[config.mk]
export PLATFORM = ihp-sg13g2
export DESIGN_NAME = fxu_rs
export DESIGN_NICKNAME = d
export VERILOG_FILES = /design/src/rtl/fxu_pkg.sv /design/src/rtl/rs_entry.sv /design/src/rtl/fxu_rs.sv
export SDC_FILE = /design/constraint.sdc
export NUM_CORES = 1
export LEC_CHECK = 0
export ABC_CLOCK_PERIOD_IN_PS = 3810
export BUFFER_PORTS_ARGS = -buffer_cell sg13g2_buf_2
export CORE_MARGIN = 20
export CORE_UTILIZATION = 64
export DETAILED_ROUTE_END_ITERATION = 12
export PLACE_DENSITY = 0.88
export SLEW_MARGIN = 20
export SYNTH_ARGS = -nofsm -noshare
export SYNTH_HDL_FRONTEND = slang
export SYNTH_SLANG_ARGS = --single-unit
[constraint.sdc]
create_clock -name clk -period 3.81 [get_ports clk]
set_clock_uncertainty 0.15 [all_clocks]
set_input_delay 0.5715 -clock clk [delete_from_list [all_inputs] [get_ports clk]]
set_output_delay 0.5715 -clock clk [all_outputs]
set_load 0.005 [all_outputs]
[src/rtl/fxu_pkg.sv]
// Shared types and widths for the FXU reservation-station bank.
package fxu_pkg;
  localparam int TAG_W  = 6;
  localparam int DATA_W = 16;
  localparam int OP_W   = 4;
  localparam int PC_W   = 16;

  localparam logic [OP_W-1:0] OP_MOV = 4'd0;
  localparam logic [OP_W-1:0] OP_ADD = 4'd1;
  localparam logic [OP_W-1:0] OP_JEQ = 4'd6;

  typedef enum logic [1:0] {
    RS_FREE   = 2'd0,
    RS_WAIT   = 2'd1,
    RS_READY  = 2'd2,
    RS_ISSUED = 2'd3
  } rs_state_t;
endpackage

[src/rtl/rs_entry.sv]
// One reservation-station entry: state machine, CDB tag compare, operand capture.
// Updates at one edge from pre-edge state; issue is granted by the top-level select.
module rs_entry
  import fxu_pkg::*;
#(
  parameter logic [TAG_W-1:0] TAG = '0
) (
  input  logic              clk,
  input  logic              reset,
  input  logic              alloc,
  input  logic              issue,
  input  logic [OP_W-1:0]   in_op,
  input  logic [PC_W-1:0]   in_pc,
  input  logic              in_busy0,
  input  logic              in_busy1,
  input  logic [TAG_W-1:0]  in_tag0,
  input  logic [TAG_W-1:0]  in_tag1,
  input  logic [DATA_W-1:0] in_val0,
  input  logic [DATA_W-1:0] in_val1,
  input  logic              cdb_valid,
  input  logic [TAG_W-1:0]  cdb_rs_num,
  input  logic [DATA_W-1:0] cdb_data,
  output logic              is_free,
  output logic              is_ready,
  output logic [OP_W-1:0]   op,
  output logic [PC_W-1:0]   pc,
  output logic [DATA_W-1:0] val0,
  output logic [DATA_W-1:0] val1
);
  rs_state_t         state_q, state_d;
  logic [OP_W-1:0]   op_q, op_d;
  logic [PC_W-1:0]   pc_q, pc_d;
  logic              busy0_q, busy0_d, busy1_q, busy1_d;
  logic [TAG_W-1:0]  tag0_q, tag0_d, tag1_q, tag1_d;
  logic [DATA_W-1:0] val0_q, val0_d, val1_q, val1_d;

  logic hit0_in, hit1_in, hit0_q, hit1_q, retire_hit;

  assign hit0_in    = cdb_valid && (cdb_rs_num == in_tag0);
  assign hit1_in    = cdb_valid && (cdb_rs_num == in_tag1);
  assign hit0_q     = cdb_valid && busy0_q && (cdb_rs_num == tag0_q);
  assign hit1_q     = cdb_valid && busy1_q && (cdb_rs_num == tag1_q);
  assign retire_hit = cdb_valid && (cdb_rs_num == TAG);

  always_comb begin
    state_d = state_q;
    op_d    = op_q;
    pc_d    = pc_q;
    busy0_d = busy0_q;
    busy1_d = busy1_q;
    tag0_d  = tag0_q;
    tag1_d  = tag1_q;
    val0_d  = val0_q;
    val1_d  = val1_q;
    case (state_q)
      RS_FREE: begin
        if (alloc) begin
          op_d    = in_op;
          pc_d    = in_pc;
          tag0_d  = in_tag0;
          tag1_d  = in_tag1;
          // An operand broadcast in the dispatch cycle is taken straight off the CDB.
          busy0_d = in_busy0 && !hit0_in;
          busy1_d = in_busy1 && !hit1_in;
          val0_d  = !in_busy0 ? in_val0 : (hit0_in ? cdb_data : '0);
          val1_d  = !in_busy1 ? in_val1 : (hit1_in ? cdb_data : '0);
          state_d = (busy0_d || busy1_d) ? RS_WAIT : RS_READY;
        end
      end
      RS_WAIT: begin
        if (hit0_q) begin
          busy0_d = 1'b0;
          val0_d  = cdb_data;
        end
        if (hit1_q) begin
          busy1_d = 1'b0;
          val1_d  = cdb_data;
        end
        if (!busy0_d && !busy1_d) state_d = RS_READY;
      end
      RS_READY: begin
        if (issue) state_d = retire_hit ? RS_FREE : RS_ISSUED;
      end
      RS_ISSUED: begin
        if (retire_hit) state_d = RS_FREE;
      end
      default: state_d = RS_FREE;
    endcase
  end

  always_ff @(posedge clk) begin
    if (reset) begin
      state_q <= RS_FREE;
      op_q    <= '0;
      pc_q    <= '0;
      busy0_q <= 1'b0;
      busy1_q <= 1'b0;
      tag0_q  <= '0;
      tag1_q  <= '0;
      val0_q  <= '0;
      val1_q  <= '0;
    end else begin
      state_q <= state_d;
      op_q    <= op_d;
      pc_q    <= pc_d;
      busy0_q <= busy0_d;
      busy1_q <= busy1_d;
      tag0_q  <= tag0_d;
      tag1_q  <= tag1_d;
      val0_q  <= val0_d;
      val1_q  <= val1_d;
    end
  end

  assign is_free  = (state_q == RS_FREE);
  assign is_ready = (state_q == RS_READY);
  assign op       = op_q;
  assign pc       = pc_q;
  assign val0     = val0_q;
  assign val1     = val1_q;
endmodule

[src/rtl/fxu_rs.sv]
// FXU reservation-station bank: N entries, lowest-index alloc and issue selects.
// Issue is combinational from registered state, one per cycle; held while fxu_busy.
module fxu_rs
  import fxu_pkg::*;
#(
  parameter int N       = 4,
  parameter int RS_BASE = 0
) (
  input  logic              clk,
  input  logic              reset,
  input  logic              in_valid,
  input  logic [OP_W-1:0]   in_op,
  input  logic [PC_W-1:0]   in_pc,
  input  logic              in_busy0,
  input  logic              in_busy1,
  input  logic [TAG_W-1:0]  in_tag0,
  input  logic [TAG_W-1:0]  in_tag1,
  input  logic [DATA_W-1:0] in_val0,
  input  logic [DATA_W-1:0] in_val1,
  output logic              in_ready,
  output logic [TAG_W-1:0]  in_rs_num,
  input  logic              cdb_valid,
  input  logic [TAG_W-1:0]  cdb_rs_num,
  input  logic [DATA_W-1:0] cdb_data,
  input  logic              fxu_busy,
  output logic              valid,
  output logic [TAG_W-1:0]  rs_num,
  output logic [OP_W-1:0]   op,
  output logic [PC_W-1:0]   pc,
  output logic [DATA_W-1:0] val0,
  output logic [DATA_W-1:0] val1
);
  logic [N-1:0]      free_v, ready_v, alloc_v, issue_v;
  logic [OP_W-1:0]   e_op   [N];
  logic [PC_W-1:0]   e_pc   [N];
  logic [DATA_W-1:0] e_val0 [N];
  logic [DATA_W-1:0] e_val1 [N];
  logic [TAG_W-1:0]  alloc_idx, issue_idx;
  logic              any_ready;

  // Descending scan so the lowest index wins.
  always_comb begin
    alloc_idx = '0;
    issue_idx = '0;
    for (int i = N - 1; i >= 0; i--) begin
      if (free_v[i])  alloc_idx = TAG_W'(i);
      if (ready_v[i]) issue_idx = TAG_W'(i);
    end
  end

  assign in_ready  = |free_v;
  assign in_rs_num = TAG_W'(RS_BASE) + alloc_idx;
  assign any_ready = |ready_v;
  assign valid     = any_ready && !fxu_busy;

  always_comb begin
    alloc_v = '0;
    issue_v = '0;
    if (in_valid && in_ready) alloc_v[alloc_idx] = 1'b1;
    if (valid)                issue_v[issue_idx] = 1'b1;
  end

  always_comb begin
    rs_num = '0;
    op     = '0;
    pc     = '0;
    val0   = '0;
    val1   = '0;
    if (valid) begin
      rs_num = TAG_W'(RS_BASE) + issue_idx;
      op     = e_op[issue_idx];
      pc     = e_pc[issue_idx];
      val0   = e_val0[issue_idx];
      val1   = e_val1[issue_idx];
    end
  end

  for (genvar g = 0; g < N; g++) begin : g_ent
    rs_entry #(
      .TAG(TAG_W'(RS_BASE + g))
    ) u_ent (
      .clk        (clk),
      .reset      (reset),
      .alloc      (alloc_v[g]),
      .issue      (issue_v[g]),
      .in_op      (in_op),
      .in_pc      (in_pc),
      .in_busy0   (in_busy0),
      .in_busy1   (in_busy1),
      .in_tag0    (in_tag0),
      .in_tag1    (in_tag1),
      .in_val0    (in_val0),
      .in_val1    (in_val1),
      .cdb_valid  (cdb_valid),
      .cdb_rs_num (cdb_rs_num),
      .cdb_data   (cdb_data),
      .is_free    (free_v[g]),
      .is_ready   (ready_v[g]),
      .op         (e_op[g]),
      .pc         (e_pc[g]),
      .val0       (e_val0[g]),
      .val1       (e_val1[g])
    );
  end
endmodule

* Yosys cells after proc, flatten, opt, wreduce, memory -nomap -nowiden
Cells that the tools add are included.
** Operators by class
- $lt $le $gt $ge :: 5
- Equality and inequality tests :: 49
- Multiplexer cells :: 116
- Bitwise operators :: 1
- Reductions and logical operators :: 75
** Operators by type and width (count)
- 2-to-1 mux 16 bit :: 29
- one-hot mux 16 bit (2 select lines) :: 8
- binary-select mux 16 bit (select 2 bit) :: 3
- == test 6 bit :: 10
- 2-to-1 mux 2 bit :: 25
- logical AND 1 bit :: 32
- inequality test 2 x 1 -> 1 bit (second input constant) :: 16
- one-hot mux 2 bit (4 select lines) :: 4
- 2-to-1 mux 6 bit :: 5
- 2-to-1 mux 1 bit :: 26
- AND reduction 3 bit :: 8
- 2-to-1 mux 4 bit :: 5
- == test 2 bit (second input constant) :: 8
- inequality test 2 bit (second input constant) :: 8
- one-hot mux 1 bit (2 select lines) :: 8
- AND reduction 2 bit :: 8
- AND reduction 4 bit :: 4
- == test 6 x 2 -> 1 bit (second input constant) :: 2
- greater-or-equal comparator 6 x 1 -> 1 bit (second input constant) :: 2
- less-than comparator 6 x 3 -> 1 bit (second input constant) :: 2
- zero test 1 bit :: 11
- binary-select mux 4 bit (select 2 bit) :: 1
- == test 2 x 1 -> 1 bit (second input constant) :: 4
- zero test 2 bit :: 4
- other kinds (8) :: 13
** Word-level totals
- Register bits after elaboration :: 272
- Input bits :: 93
- Output and inout port bits :: 66
- Logic and storage cells :: 282

* Logic depth before layout (Yosys ltp)
Gate-level depths: netlist (run 1).
- Depth in word-level cells :: 12
- Gate-level depth with buffers :: 11
- Mapped depth without buffers :: 6

* Hierarchy
A second synthesis (run 1) with hierarchy kept.
** Unflattened totals
- Cell total of the unflattened synthesis :: 2054
- Area total of the unflattened synthesis :: 31189.2 um^2
** By module, submodules not included
- rs_entry at g_ent[1].u_ent ... :: times used 2, cells each 413, area each 6657.6 um^2, seq. area each 3331.2 um^2
- rs_entry at g_ent[0].u_ent :: times used 1, cells each 413, area each 6655.8 um^2, seq. area each 3331.2 um^2
- rs_entry at g_ent[3].u_ent :: times used 1, cells each 412, area each 6621.4 um^2, seq. area each 3331.2 um^2
- fxu_rs :: times used 1, cells each 403, area each 4596.7 um^2, seq. area each 0.0 um^2

* Worst setup path after synthesis (run 1)
No wires, ideal clock.
- Path kind :: input-to-output
- Start point :: input fxu_busy
- End point :: output op[0]
- Data arrival time :: 1075 ps
- Data required time :: 3089 ps
- Slack :: 2013 ps
- Cell stages on the path :: 5
- Buffers on the path :: 3
- Cells stage by stage :: buf_1 -> or2_1 -> buf_2 -> buf_2 -> a21oi_1
** Between the ends
- Word-level cells in the longest chain between the ends :: 3
** RTL lines
- from (decl) :: line fxu_rs.sv:25 : input logic fxu_busy,
- zero test 1 bit :: line fxu_rs.sv:54 : assign valid = any_ready && !fxu_busy;
- logical AND 1 bit :: line fxu_rs.sv:54
- 2-to-1 mux 4 bit :: line fxu_rs.sv:69 : if (valid) begin
- to (decl) :: line fxu_rs.sv:28 : output logic [OP_W-1:0] op,
Every way passes these cells.

* Worst setup path in the final report (run 1)
- Start point :: register g_ent[1].u_ent.state_q[1]
- End point :: output pc[11]
** Between the ends
- Word-level cells in the longest chain between the ends :: 8
- Elaborated cells between the ends (all ways) :: 10
- Those cells by class :: 1 x eq/ne; 6 x mux; 1 x bitwise; 2 x reduce/logical
** RTL lines
- from (decl) :: line rs_entry.sv:30 : rs_state_t state_q, state_d;
- from (signal assigned) :: line rs_entry.sv:103 : state_q <= state_d;
- == test 2 bit (*) :: line rs_entry.sv:116 : assign is_ready = (state_q == RS_READY);
- 2-to-1 mux 6 bit (2 in series) :: line fxu_rs.sv:47 : if (ready_v[i]) issue_idx = TAG_W'(i);
- inverter 6 -> 7 bit (not written as such) :: line fxu_rs.sv:72 : pc = e_pc[issue_idx];
- binary-select mux 16 bit (select 2 bit) :: line fxu_rs.sv:72
- 2-to-1 mux 16 bit (not written as such) (2 in series) :: line fxu_rs.sv:72
- 2-to-1 mux 16 bit (*) :: line fxu_rs.sv:69
- to (decl) :: line fxu_rs.sv:29 : output logic [PC_W-1:0] pc,
Every way passes the cells marked *; elsewhere a longest branch is shown, timed or not. The select of a mux whose other input is x is not followed.

==> results of run 1 <==
-- layer usage --
layer / part of all wire, % / global-route usage, % / vias to the layer above
Metal4: 7.6 / 0.825 / 16
Metal2: 51 / 36.2 / 6803
Metal3: 42 / 20.1 / 811
Metal1: - / - / 7042
Metal5: 0.12 / 0.0445 / -
-- worst max-delay path, delay by kind of cell (launching register included) --
family,cells,cell delay [ns]
AO/OA/AOI/OAI,2,0.17
buffers and inverters,4,0.76
flip-flops,1,0.27
AND/OR/NAND/NOR,3,0.81
-- worst max path at each step --
stage	start	cells after the start	slack, ns	end
6_report	g_ent[1].u_ent.state_q[1]	9	0.77	pc[11]
2_1_floorplan	fxu_busy	5	2.01	op[0]
5_1_grt	g_ent[1].u_ent.state_q[1]	9	0.61	pc[6]
4_1_cts	g_ent[1].u_ent.state_q[1]	9	0.78	pc[11]
3_3_place_gp	g_ent[1].u_ent.state_q[1]	9	1.22	pc[9]
3_5_place_dp	g_ent[1].u_ent.state_q[1]	9	1.15	pc[6]
-- where the power goes --
part	internal, mW	switching [mW]
registers	4.41	0.148
clock network	1.69	0.872
logic	0.496	1.07
total	6.60	2.09
-- sequential cells by signal, summed over array words and instances, names as in the netlist --
| register | count |
|---|---|
| g_ent.u_ent.busy0_q | 4 |
| g_ent.u_ent.busy1_q | 4 |
| g_ent.u_ent.op | 16 |
| g_ent.u_ent.pc | 64 |
| g_ent.u_ent.state_q | 8 |
| g_ent.u_ent.tag0_q | 24 |
| g_ent.u_ent.tag1_q | 24 |
| g_ent.u_ent.val0 | 64 |
| g_ent.u_ent.val1 | 64 |
-- cell families after synthesis --
family                    Yosys count  synth area share [%]
and+or+nand+nor                   788                  23.7
AOI/OAI and AO/OA                 418                  17.3
DFF                               272                  47.1
buffers and inverters             208                  8.79
xor gates and xnor gates           60                  3.08
other                               2                0.0513
-- cells in the mapped netlist (all sizes together), types with 9 or more instances --
cell type	instances	area, um2
inv	16	87.1
xor2	28	406
nand3	9	81.6
a21o	11	140
nor2	146	1070
a22oi	12	130
xnor2	32	464
nand2	334	2450
dfrbpq	272	13300
buf	192	2400
a21oi	199	1850
nor3	149	1610
o21ai	14	127
nand4	10	109
and2	55	499
a221oi	182	2640
nor2b	57	521
-- layout make-up --
class | count | area, um2
Sequential cell | 272 | 13300
Tie cell | 280 | 2030
Clock buffer | 49 | 2030
Multi-Input combinational cell | 1266 | 12400
Fill cell | 1776 | 10100
Timing Repair Buffer | 346 | 2790
Inverter | 16 | 87.1
-- through the flow --
step,area (um2),worst slack [ns],std cells
after floorplan,30300,2.01,2026
after global placement,30700,1.22,2180
after detailed placement,30700,1.15,2180
after CTS,32700,0.784,2229
after global routing,32700,0.608,2229
final,32700,0.766,2229
==> flow_results.org, run 1 <==
** STA
- Setup TNS :: 0 ns
- Across all hold checks on the routed design, the worst slack comes to approximately 0.15 ns.
- Final-report hold violation count :: 0
- The max-fanout violation count was 0.
- Relative slew margins :: around 75%
- Transition time of the tightest slew-check pin :: approximately 0.64 ns
- The clock period could shrink to 3.04 ns.
- Setup violations remaining at the end of the flow were counted as 0.
- The final critical path takes up between 70% and 80% of the cycle.
- The number of pins with negative max-slew slack in the final report was 0.
- Setup repair after global routing left no endpoint under its margin.
- Static timing analysis puts the maximum clock frequency at between 300 and 400 MHz.

** Finish
- At the end of the flow the core is filled with cells to between 70% and 80%.
- From synthesis to final layout, the design area changed by 15.7%.
- Proportion of layout cells with a drive suffix above 1 :: around an eighth
- NumNets Final :: 2318
- Count of antenna diodes in the layout :: 0
- Most common library cell in the layout ignoring fill and taps :: nand2_1
- Most frequent cells in the layout :: nand2_1 (326), dfrbpq_1 (272), tiehi (272), buf_1 (192), a21oi_1 (191)

** Floorplan
- Die outline area :: roughly 63000 um2
- Horiz. Die Dim :: around 250 um
- Ports placed on the boundary :: ~160
- The die is 250 um tall.
- The floorplan has 54 rows.
- Starting utilization of the core area :: between 60% and 70%
- After floorplanning, the core was sized to cover roughly 43000 um2.
- Tap cell count :: 0

** Drt
- After detailed routing, the total wire length is around 66 mm.
- Once detail routing completed, the nets flagged for antenna violations numbered 0.
- Before antenna repair, the detailed router went through 4 iterations.
- Routed length on Metal4 :: 5.07 mm
- Post-route DRC :: 0
- DRC violation total after the first TritonRoute iteration :: ~1000
- Total length of routed Metal3 wires :: around 28 mm
- Total routed wire length on the Metal2 layer :: about 34 mm
- Dividing the detail-routed wire length by the instance count gives slightly below 30 um.
- Via density per instance :: 6.58
- Vias :: ~15000

** Synthesis
- Flip-flop and latch count after synthesis :: roughly 270
- Mapped Cells :: roughly 1700
- Area of the mapped netlist :: ~28000 um2
- Avg Inst Size Synth :: ~16 um2
- Count of different cell masters after synthesis :: 36
- Count of synthesis-stage warnings from yosys :: 1
- For this run, the leading register cell type out of synthesis is dfrbpq_1.
- Fraction of the yosys area taken by sequential cells :: a little under half

** Global route
- Initial antenna violation count :: 0
- Overall fraction of global-route tracks in use :: 13.8%
- After global routing the overflow that remains totals 0.
- Global-route wire length before repair :: slightly above 100 mm
- Vias in the first global route :: approximately 14000
- Maximum number of pins on one net before global-route repair :: 9

** CTS
- Number of H-tree branching levels :: 3
- The tree built by TritonCTS fans out to approximately 270 sinks.
- Clock insertion delay at the later pin of the skew report :: between 0.3 and 0.4 ns
- Clock transition at the register clock pins on the worst setup and hold paths after CTS :: approximately 0.03 ns
- In this run, post-CTS repair resized a total of 0 instances.
- Clock tree from TritonCTS :: done
- Buffers inserted to repair hold after CTS numbered 0.
- CTS placed an instance of buf_8 at the clock tree root.
- Post-CTS repair timing setup buffer count :: 0
- Counting along the longest clock path gives a buffer depth of 3.
- Inserted Clock Buffers :: 43

** Run status
- The run finished with clean final reports.

** Placement
- Buffers placed on the I/O ports in this run total 150.
- Summed over all nets, the half-perimeter wirelength after detailed placement is 50.5 mm.
- The congestion estimate from routability-driven global placement came to between 0.5 and 0.6.

** Setup path
- The worst setup path is launched from a flop.
- Measured in cells, the most critical reg-to-reg path has a length of 9.
- Worst-path fanout max :: 8
- In this run the critical register-to-register path is launched from g_ent[0].u_ent.state_q[0].
- Kind of end point of the critical path :: output pin
- Among all stages on the critical path, the largest delay is contributed by nor2b_1.
- Slowest Stage Delay on Critical Path :: between 0.4 and 0.5 ns
- Crit path kind :: flop to output pin
- Data on the critical path is required at its endpoint by just over 3 ns.
- Arr. time, crit path :: between 2 and 2.5 ns
- Worst R2R Setup Slack :: approximately 1.4 ns
- Critical-path cell list :: nor2b_1 > nor2b_1 > buf_2 > buf_1 > buf_1 > and2_1 > a221oi_1 > a21oi_1 > buf_2
- The endpoint identified for the worst register-to-register timing path is g_ent[3].u_ent.pc[1].

** Min path
- The startpoint identified for the worst hold timing path is g_ent[2].u_ent.pc[2].
- Hold-critical path endpoint :: g_ent[2].u_ent.pc[2]
- Hold depth :: 2
- The min-delay analysis places its worst path in the category flop to flop.

** Flow run
- Max-capacitance violation count :: 0

** Pwr
- Post-layout power :: 8.69 mW
- The worst-case IR drop observed on VDD is about 3.6 mV.
- Power per cell area :: around 270 nW/um2
- Summed over all cells, the static leakage comes to around 830 nW.
(Power assumes the default switching activity.)
==> inputs of run 2 (changes only) <==
Settings changed: ABC_CLOCK_PERIOD_IN_PS 3810 to 3040, CORE_UTILIZATION 64 to 60, PLACE_DENSITY 0.88 to 0.83.
Clock period 3.81 ns to 3.04 ns, I/O delays scaled along.
==> flow_results.org, run 2 (synthesized netlist as in run 1, its figures left out) <==
** Drt
- Detailed-route wire length :: 66.3 mm (was 66.4 mm)
- The total via count after detailed routing is 14500 (was 14700).
- The number of antenna-violating nets in the routed design was 0 (unchanged).
- The Metal3 wire length was 28.0 mm (was 27.6 mm).
- The Metal4 wirelength from detailed routing is 5.05 mm (was 5.07 mm).
- Post-route DRC :: 0 (unchanged)
- The per-cell via count in the routed design is 6.46 (was 6.58).
- DR pass1 iterations :: 5 (was 4)
- Total routed wire length on the Metal2 layer :: 33.1 mm (was 33.7 mm)
- DRC violation total after the first TritonRoute iteration :: 1108 (was 1034)
- Wirelength per Cell :: 29.6 um (was 29.8 um)

** Finish
- Proportion of layout cells with a drive suffix above 1 :: 11.8% (about the same)
- The final cell utilization of the core is 71.6% (was 76.4%).
- Most common library cell in the layout ignoring fill and taps :: nand2_1 (unchanged)
- Layout area overhead :: 16.1% (was 15.7%)
- NumNets Final :: 2331 (was 2318)
- Most frequent cells in the layout :: nand2_1 (326), dfrbpq_1 (272), tiehi (272), buf_1 (203), a21oi_1 (191) (was nand2_1 (326), dfrbpq_1 (272), tiehi (272), buf_1 (192), a21oi_1 (191))
- Fillers :: 2066 (was 1776)
- Count of antenna diodes in the layout :: 0 (unchanged)

** Global route
- The largest net degree at the start of global routing came to 9 (unchanged).
- The via count of the first global-routing pass was 14200 (was 14300).
- The aggregate global-route resource usage is 13.0% (was 13.8%).
- The initial antenna violation count is 0 (unchanged).
- The total overflow reported by the global router came to 0 (unchanged).
- Global-route wire length before repair :: 102 mm (about the same)

** CTS
- Clk buf depth :: 3 (unchanged)
- Inserted Clock Buffers :: 43 (unchanged)
- The number of sinks driven by the clock tree was 272 (unchanged).
- The clock input transition at the sequential cells of the worst setup and hold paths was 0.03 ns (about the same).
- The clock insertion delay at the later pin of the skew report is 0.31 ns (about the same).
- Number of instances resized during post-cts repair :: 0 (unchanged)
- Root cell of the clock tree :: buf_8 (unchanged)
- The CTS tree is done (unchanged).
- Post-CTS Hold Fix Bufs :: 0 (unchanged)
- The total number of H-tree levels is 3 (unchanged).
- The number of buffers inserted by post-CTS setup repair is 0 (unchanged).

** Setup path
- The kind of start point of the critical path is a flop (unchanged).
- Worst r2r src :: g_ent[0].u_ent.state_q[0] (unchanged)
- The timing startpoint of the critical path was g_ent[1].u_ent.state_q[1] (unchanged).
- Crit path kind :: flop to output pin (unchanged)
- Destination of the worst register-to-register timing path :: g_ent[3].u_ent.val1[6] (was g_ent[3].u_ent.pc[1])
- The capturing element of the worst setup path is pc[10] (was pc[11]).
- Arr. time, crit path :: 2.09 ns (was 2.32 ns)
- The required time of the critical path was 2.43 ns (was 3.09 ns).
- The endpoint type of the worst setup path was an output pin (unchanged).
- The worst reg2reg path depth came to 9 (unchanged).
- The critical-path maximum fanout came to 8 (unchanged).
- The reg2reg setup slack was 0.80 ns (was 1.43 ns).

** STA
- After layout, the worst path uses around 89% of the clock period.
- Setup repair after global routing missed its margin: false (unchanged).
- Final number of max-transition violations :: 0 (unchanged)
- Time the worst path needs with I/O delays and setup :: 2.70 ns
- Final-report hold violation count :: 0 (unchanged)
- The worst relative slew slack came to 79.2% (was 74.5%).
- Pins over their fanout limit :: 0 (unchanged)
- Timing would allow up to approximately 370 MHz.
- The setup-violating endpoint count in the final report was 0 (unchanged).
- Worst setup slack after layout :: 0.340 ns (was 0.766 ns)
- The final setup TNS came to 0 ns (unchanged).
- Transition time of the tightest slew-check pin :: 0.521 ns (was 0.639 ns)

** Pwr
- Net switching fraction of the power :: 24.0% (about the same)
- The internal power summed over all cells was 8.28 mW (was 6.60 mW).
- Power per cell area :: 332 nW/um2 (was 266 nW/um2)
- Fraction of power consumed by sequential logic :: 52.5% (about the same)
- The cell leakage power came to 1010 nW (was 833 nW).
- Switching power of the nets :: 2.61 mW (was 2.09 mW)
- Share of total power in combinational logic :: 17.9% (was 18.0%)
- The peak supply drop came to 9.57 mV (was 3.59 mV).
- The total power consumption of the routed design is 10.9 mW (was 8.69 mW).
- Clock share of power :: 29.6% (was 29.5%)

** Min path
- Worst min-delay path category :: flop to flop (unchanged)

** Floorplan
- Horiz. Die Dim :: 257 um (was 250 um)
- Cell row count :: 56 (was 54)
- The initial standard-cell utilization of the core is 61.7% (was 66.0%).
- The die outline height is 257 um (was 250 um).
- Core region area :: 45800 um2 (was 42800 um2)
- The number of primary I/O pins came to 159 (unchanged).
- The tap cell count was 0 (unchanged).
- The die area is 66100 um2 (was 62600 um2).

** Placement
- The placer's final routability congestion estimate came to 0.557 (was 0.528).
- Count of input and output buffers :: 150 (unchanged)
- The placement-stage worst setup slack was 0.576 ns (was 1.15 ns).
- The total half-perimeter wirelength after legalization and detailed placement is 51.7 mm (was 50.5 mm).

** Run status
- Outcome: complete, no violations (unchanged).

** Flow run
- Max-capacitance violation count :: 0 (unchanged)
-- run 2: changes by cell type in the layout (fill, tap and decap cells not counted), sizes merged --
cell,before,now
buf,395,408
-- run 2: how the worst min path moves through the flow --
stage / from / to / slack [ns] / cells after the start
after floorplan: g_ent[1].u_ent.op[0] / g_ent[1].u_ent.op[0] / 0.13 / 2
after CTS: g_ent[1].u_ent.pc[7] / g_ent[1].u_ent.pc[7] / 0.15 / 2
after detailed placement: g_ent[1].u_ent.pc[7] / g_ent[1].u_ent.pc[7] / 0.14 / 2
after global placement: g_ent[1].u_ent.pc[0] / g_ent[1].u_ent.pc[0] / 0.13 / 2
after global routing: g_ent[0].u_ent.pc[2] / g_ent[0].u_ent.pc[2] / 0.16 / 2
final: g_ent[1].u_ent.pc[6] / g_ent[1].u_ent.pc[6] / 0.14 / 2
-- run 2: layer usage --
| layer | vias to the layer above | track usage (%) | part of all wire [%] |
|---|---|---|---|
| Metal1 | 7060 | - | - |
| Metal2 | 6693 | 32.6 | 50 |
| Metal3 | 709 | 19.6 | 42 |
| Metal4 | 16 | 1.51 | 7.6 |
| Metal5 | - | 0 | 0.12 |
-- run 2: stage by stage --
| step | hold slack [ns] | cells | cell area (um2) |
|---|---|---|---|
| floorplan | 0.127 | 2026 | 30300 |
| global placement | 0.135 | 2193 | 30800 |
| detailed placement | 0.139 | 2193 | 30800 |
| CTS | 0.146 | 2242 | 32800 |
| global route | 0.157 | 2242 | 32800 |
| finish | 0.144 | 2242 | 32800 |
-- run 2: worst max-delay path: stages, from the launching register on --
cell and delay (ns):
dfrbpq_1 0.28, nor2b_1 0.20, nor2b_1 0.42, buf_1 0.26, buf_1 0.22, and2_1 0.14
a221oi_1 0.04, a21oi_1 0.10, buf_2 0.11
-- run 2: layout make-up --
| class | instances | area [um2] | share of cell area (%) |
|---|---|---|---|
| sequential | 272 | 13300 | 40.6 |
| multi-input combinational | 1266 | 12400 | 37.9 |
| timing repair buffer | 359 | 2890 | 8.82 |
| tie | 280 | 2030 | 6.19 |
| clock buffer | 49 | 2030 | 6.18 |
| inverter | 16 | 87.1 | 0.265 |
-- run 2: power by group through the flow --
stage                     sequential [mW]  clock, mW  combinational (mW)
final                                5.72       3.22                1.95
after global routing                 5.75       3.33                2.15
after CTS                            5.72       3.21                1.91
after detailed placement             5.76          0                1.89
after global placement               5.74          0                1.83
after floorplan                      5.68          0                1.48
==> inputs of run 3 (changes only) <==
Settings changed: ABC_CLOCK_PERIOD_IN_PS 3040 to 2300, CORE_UTILIZATION 60 to 54, PLACE_DENSITY 0.83 to 0.78.
Clock period 3.04 ns to 2.3 ns, I/O delays scaled along.
==> flow_results.org, run 3 (synthesized netlist as in run 1, its figures left out) <==
** STA
- Final number of max-transition violations :: 0 (unchanged)
- Max Freq :: approximately 460 MHz
- Relative slew margins :: 84.1% (was 79.2%)
- The pin slew with the least headroom to its limit was 0.400 ns (was 0.521 ns).
- Setup repair after global routing missed its margin :: false (unchanged)
- The number of failing hold endpoints at the final stage came to 0 (unchanged).
- The max-fanout violation count is 0 (unchanged).
- Setup TNS :: 0 ns (unchanged)
- Time the worst path needs with I/O delays and setup :: roughly 2.2 ns
- Final Cycle Share :: a little over nine tenths
- # setup viols final :: 0 (unchanged)

** Setup path
- Worst R2R Setup Slack :: 0.24 ns (was 0.80 ns)
- Cell with the largest stage delay on the worst path :: dfrbpq_2 (was nor2b_1)
- The reg-to-reg critical path startpoint is g_ent[0].u_ent.state_q[0] (unchanged).
- Destination of the worst register-to-register timing path :: g_ent[3].u_ent.val1[4] (was g_ent[3].u_ent.val1[6])
- Crit path launch type :: flop (unchanged)
- The type of the setup path with the least slack is flop to output pin (unchanged).
- Kind of end point of the critical path :: output pin (unchanged)
- Arr. time, crit path :: 1.66 ns (was 2.09 ns)
- The worst reg2reg path depth was 8 (was 9).
- Worst-path fanout max :: 8 (unchanged)
- Critical-path cell list: nor2b_2 > or2_2 > nor2_2 > buf_8 > buf_1 > a221oi_1 > a21oi_1 > buf_2 (was nor2b_1 > nor2b_1 > buf_1 > buf_1 > and2_1 > a221oi_1 > a21oi_1 > buf_2).
- The timing startpoint of the critical path is g_ent[0].u_ent.state_q[1] (was g_ent[1].u_ent.state_q[1]).
- Required time of the worst setup path :: 1.80 ns (was 2.43 ns)
- Slowest Stage Delay on Critical Path :: 0.22 ns (was 0.42 ns)

** Floorplan
- The number of primary I/O pins was 159 (unchanged).
- The number of rows in the core area is 59 (was 56).
- The core area was 51000 um2 (was 45800 um2).
- Tap cell count :: 0 (unchanged)
- Die outline area :: 72300 um2 (was 66100 um2)
- Starting utilization of the core area :: 55.5% (was 61.7%)
- Horiz. Die Dim :: 269 um (was 257 um)
- The die outline height was 269 um (was 257 um).

** Finish
- The most common cell after layout, fill and taps aside is nand2_1 (unchanged).
- The number of inserted filler cells in the final layout was 2570 (was 2066).
- NumNets Final :: 2352 (was 2331)
- Most frequent cells in the layout :: nand2_1 (326), tiehi (272), dfrbpq_1 (269), buf_1 (198), a21oi_1 (191) (was nand2_1 (326), dfrbpq_1 (272), tiehi (272), buf_1 (203), a21oi_1 (191))
- Layout area overhead :: 17.4% (was 16.1%)
- Proportion of layout cells with a drive suffix above 1 :: 13.3% (was 11.8%)
- The number of antenna cells inserted came to 0 (unchanged).

** Drt
- Vias :: 14500 (about the same)
- DR pass1 iterations :: 6 (was 5)
- Routed Antenna Nets :: 0 (unchanged)
- DRC violation total after the first TritonRoute iteration :: 977 (was 1108)
- Detailed-route wire length :: 67.5 mm (was 66.3 mm)
- Post-route DRC :: 0 (unchanged)
- The wire length per cell after detailed routing was 29.8 um (was 29.6 um).
- Via density per instance :: 6.39 (was 6.46)

** CTS
- The number of sinks driven by the clock tree came to 272 (unchanged).
- Number of H-tree branching levels :: 3 (unchanged)
- The clock input transition at the sequential cells of the worst setup and hold paths was 0.03 ns (about the same).
- Inserted Clock Buffers :: 43 (unchanged)
- Clock tree from TritonCTS :: done (unchanged)
- Clk buf depth :: 3 (unchanged)
- The count of hold buffers inserted by post-cts repair is 0 (unchanged).
- Clock insertion delay at the later pin of the skew report :: 0.31 ns (about the same)
- Root cell of the clock tree :: buf_8 (unchanged)

** Pwr
- Leakage power figure :: 1280 nW (was 1010 nW)
- Post-layout power :: 14.5 mW (was 10.9 mW)
- The areal power density over the cells is 438 nW/um2 (was 332 nW/um2).
- The peak supply drop is 13.5 mV (was 9.57 mV).

** Global route
- The aggregate global-route resource usage came to 12.0% (was 13.0%).
- Remaining global-route overflow :: 0 (unchanged)
- The via count of the first global-routing pass is 14300 (was 14200).
- Initial antenna violation count :: 0 (unchanged)
- Maximum number of pins on one net before global-route repair :: 9 (unchanged)
- The wire length of the first global-routing pass was 102 mm (about the same).

** Min path
- The hold path startpoint is in_pc[8] (was g_ent[1].u_ent.pc[6]).
- Hold depth :: 3 (was 2)
- Hold-critical path endpoint :: g_ent[3].u_ent.pc[8] (was g_ent[1].u_ent.pc[6])
- Worst min-delay path category :: input pin to flop (was flop to flop)

** Run status
- Outcome :: complete, no violations (unchanged)

** Placement
- Weighted congestion reported at the end of routability-driven placement :: 0.545 (was 0.557)
- Count of input and output buffers :: 150 (unchanged)
- DP HPWL :: 52.8 mm (was 51.7 mm)

** Flow run
- Max-capacitance violation count :: 0 (unchanged)
run 3: layout make-up:
class | instances | area [um2] | area share [%]
clock buffers | 49 | 2030 | 6.11
repair buffers | 380 | 3240 | 9.76
flip-flops and latches | 272 | 13300 | 40.2
tie cells | 280 | 2030 | 6.12
inverters | 16 | 87.1 | 0.262
multi-input cells | 1266 | 12500 | 37.6
run 3: critical path: cells and delay by family, from the launching register on:
family / cells / cell delay [ns]
AND/OR/NAND/NOR: 3 / 0.50
buffers and inverters: 3 / 0.41
flip-flops: 1 / 0.22
AO/OA/AOI/OAI: 2 / 0.22
run 3: routing by layer:
metal / vias to the layer above / global-route usage (%) / routed length (um)
Metal4: 16 / 0.785 / 3760
Metal2: 6750 / 29.6 / 34100
Metal3: 590 / 18.7 / 29600
Metal1: 7111 / - / -
Metal5: - / 0 / 85
run 3: per-stage QoR:
step,setup WS [ns],utilization (%),area [um2],hold WS [ns],std cells
final,0.147,65.1,33200,0.0900,2263
after global routing,0.00934,65.1,33200,0.0570,2263
after CTS,0.00333,65.0,33100,0.0617,2258
after detailed placement,0.238,61.0,31100,0.140,2209
after global placement,0.286,61.0,31100,0.136,2209
after floorplan,0.734,-,30300,0.127,2026
run 3: worst max-delay path by stage:
stage	to	slack, ns	cells past startpoint
5_1_grt	op[2]	0.009	8
4_1_cts	val0[0]	0.003	7
6_report	pc[10]	0.15	8
3_3_place_gp	g_ent[0].u_ent.val0[8]	0.29	10
3_5_place_dp	g_ent[3].u_ent.val1[5]	0.24	9
2_1_floorplan	g_ent[1].u_ent.val1[15]	0.73	10
run 3: what timing repair did:
item	4_1_cts	5_1_grt
gates cloned	0	0
setup buffers	0	5
setup endpoints to repair	37	47
resized for setup	4	14
pin swaps	0	6
run 3: report_power, final:
group          switching (mW)  internal, mW
logic                    1.78         0.935
registers               0.248          7.31
clock network            1.46          2.80
total                    3.49          11.0
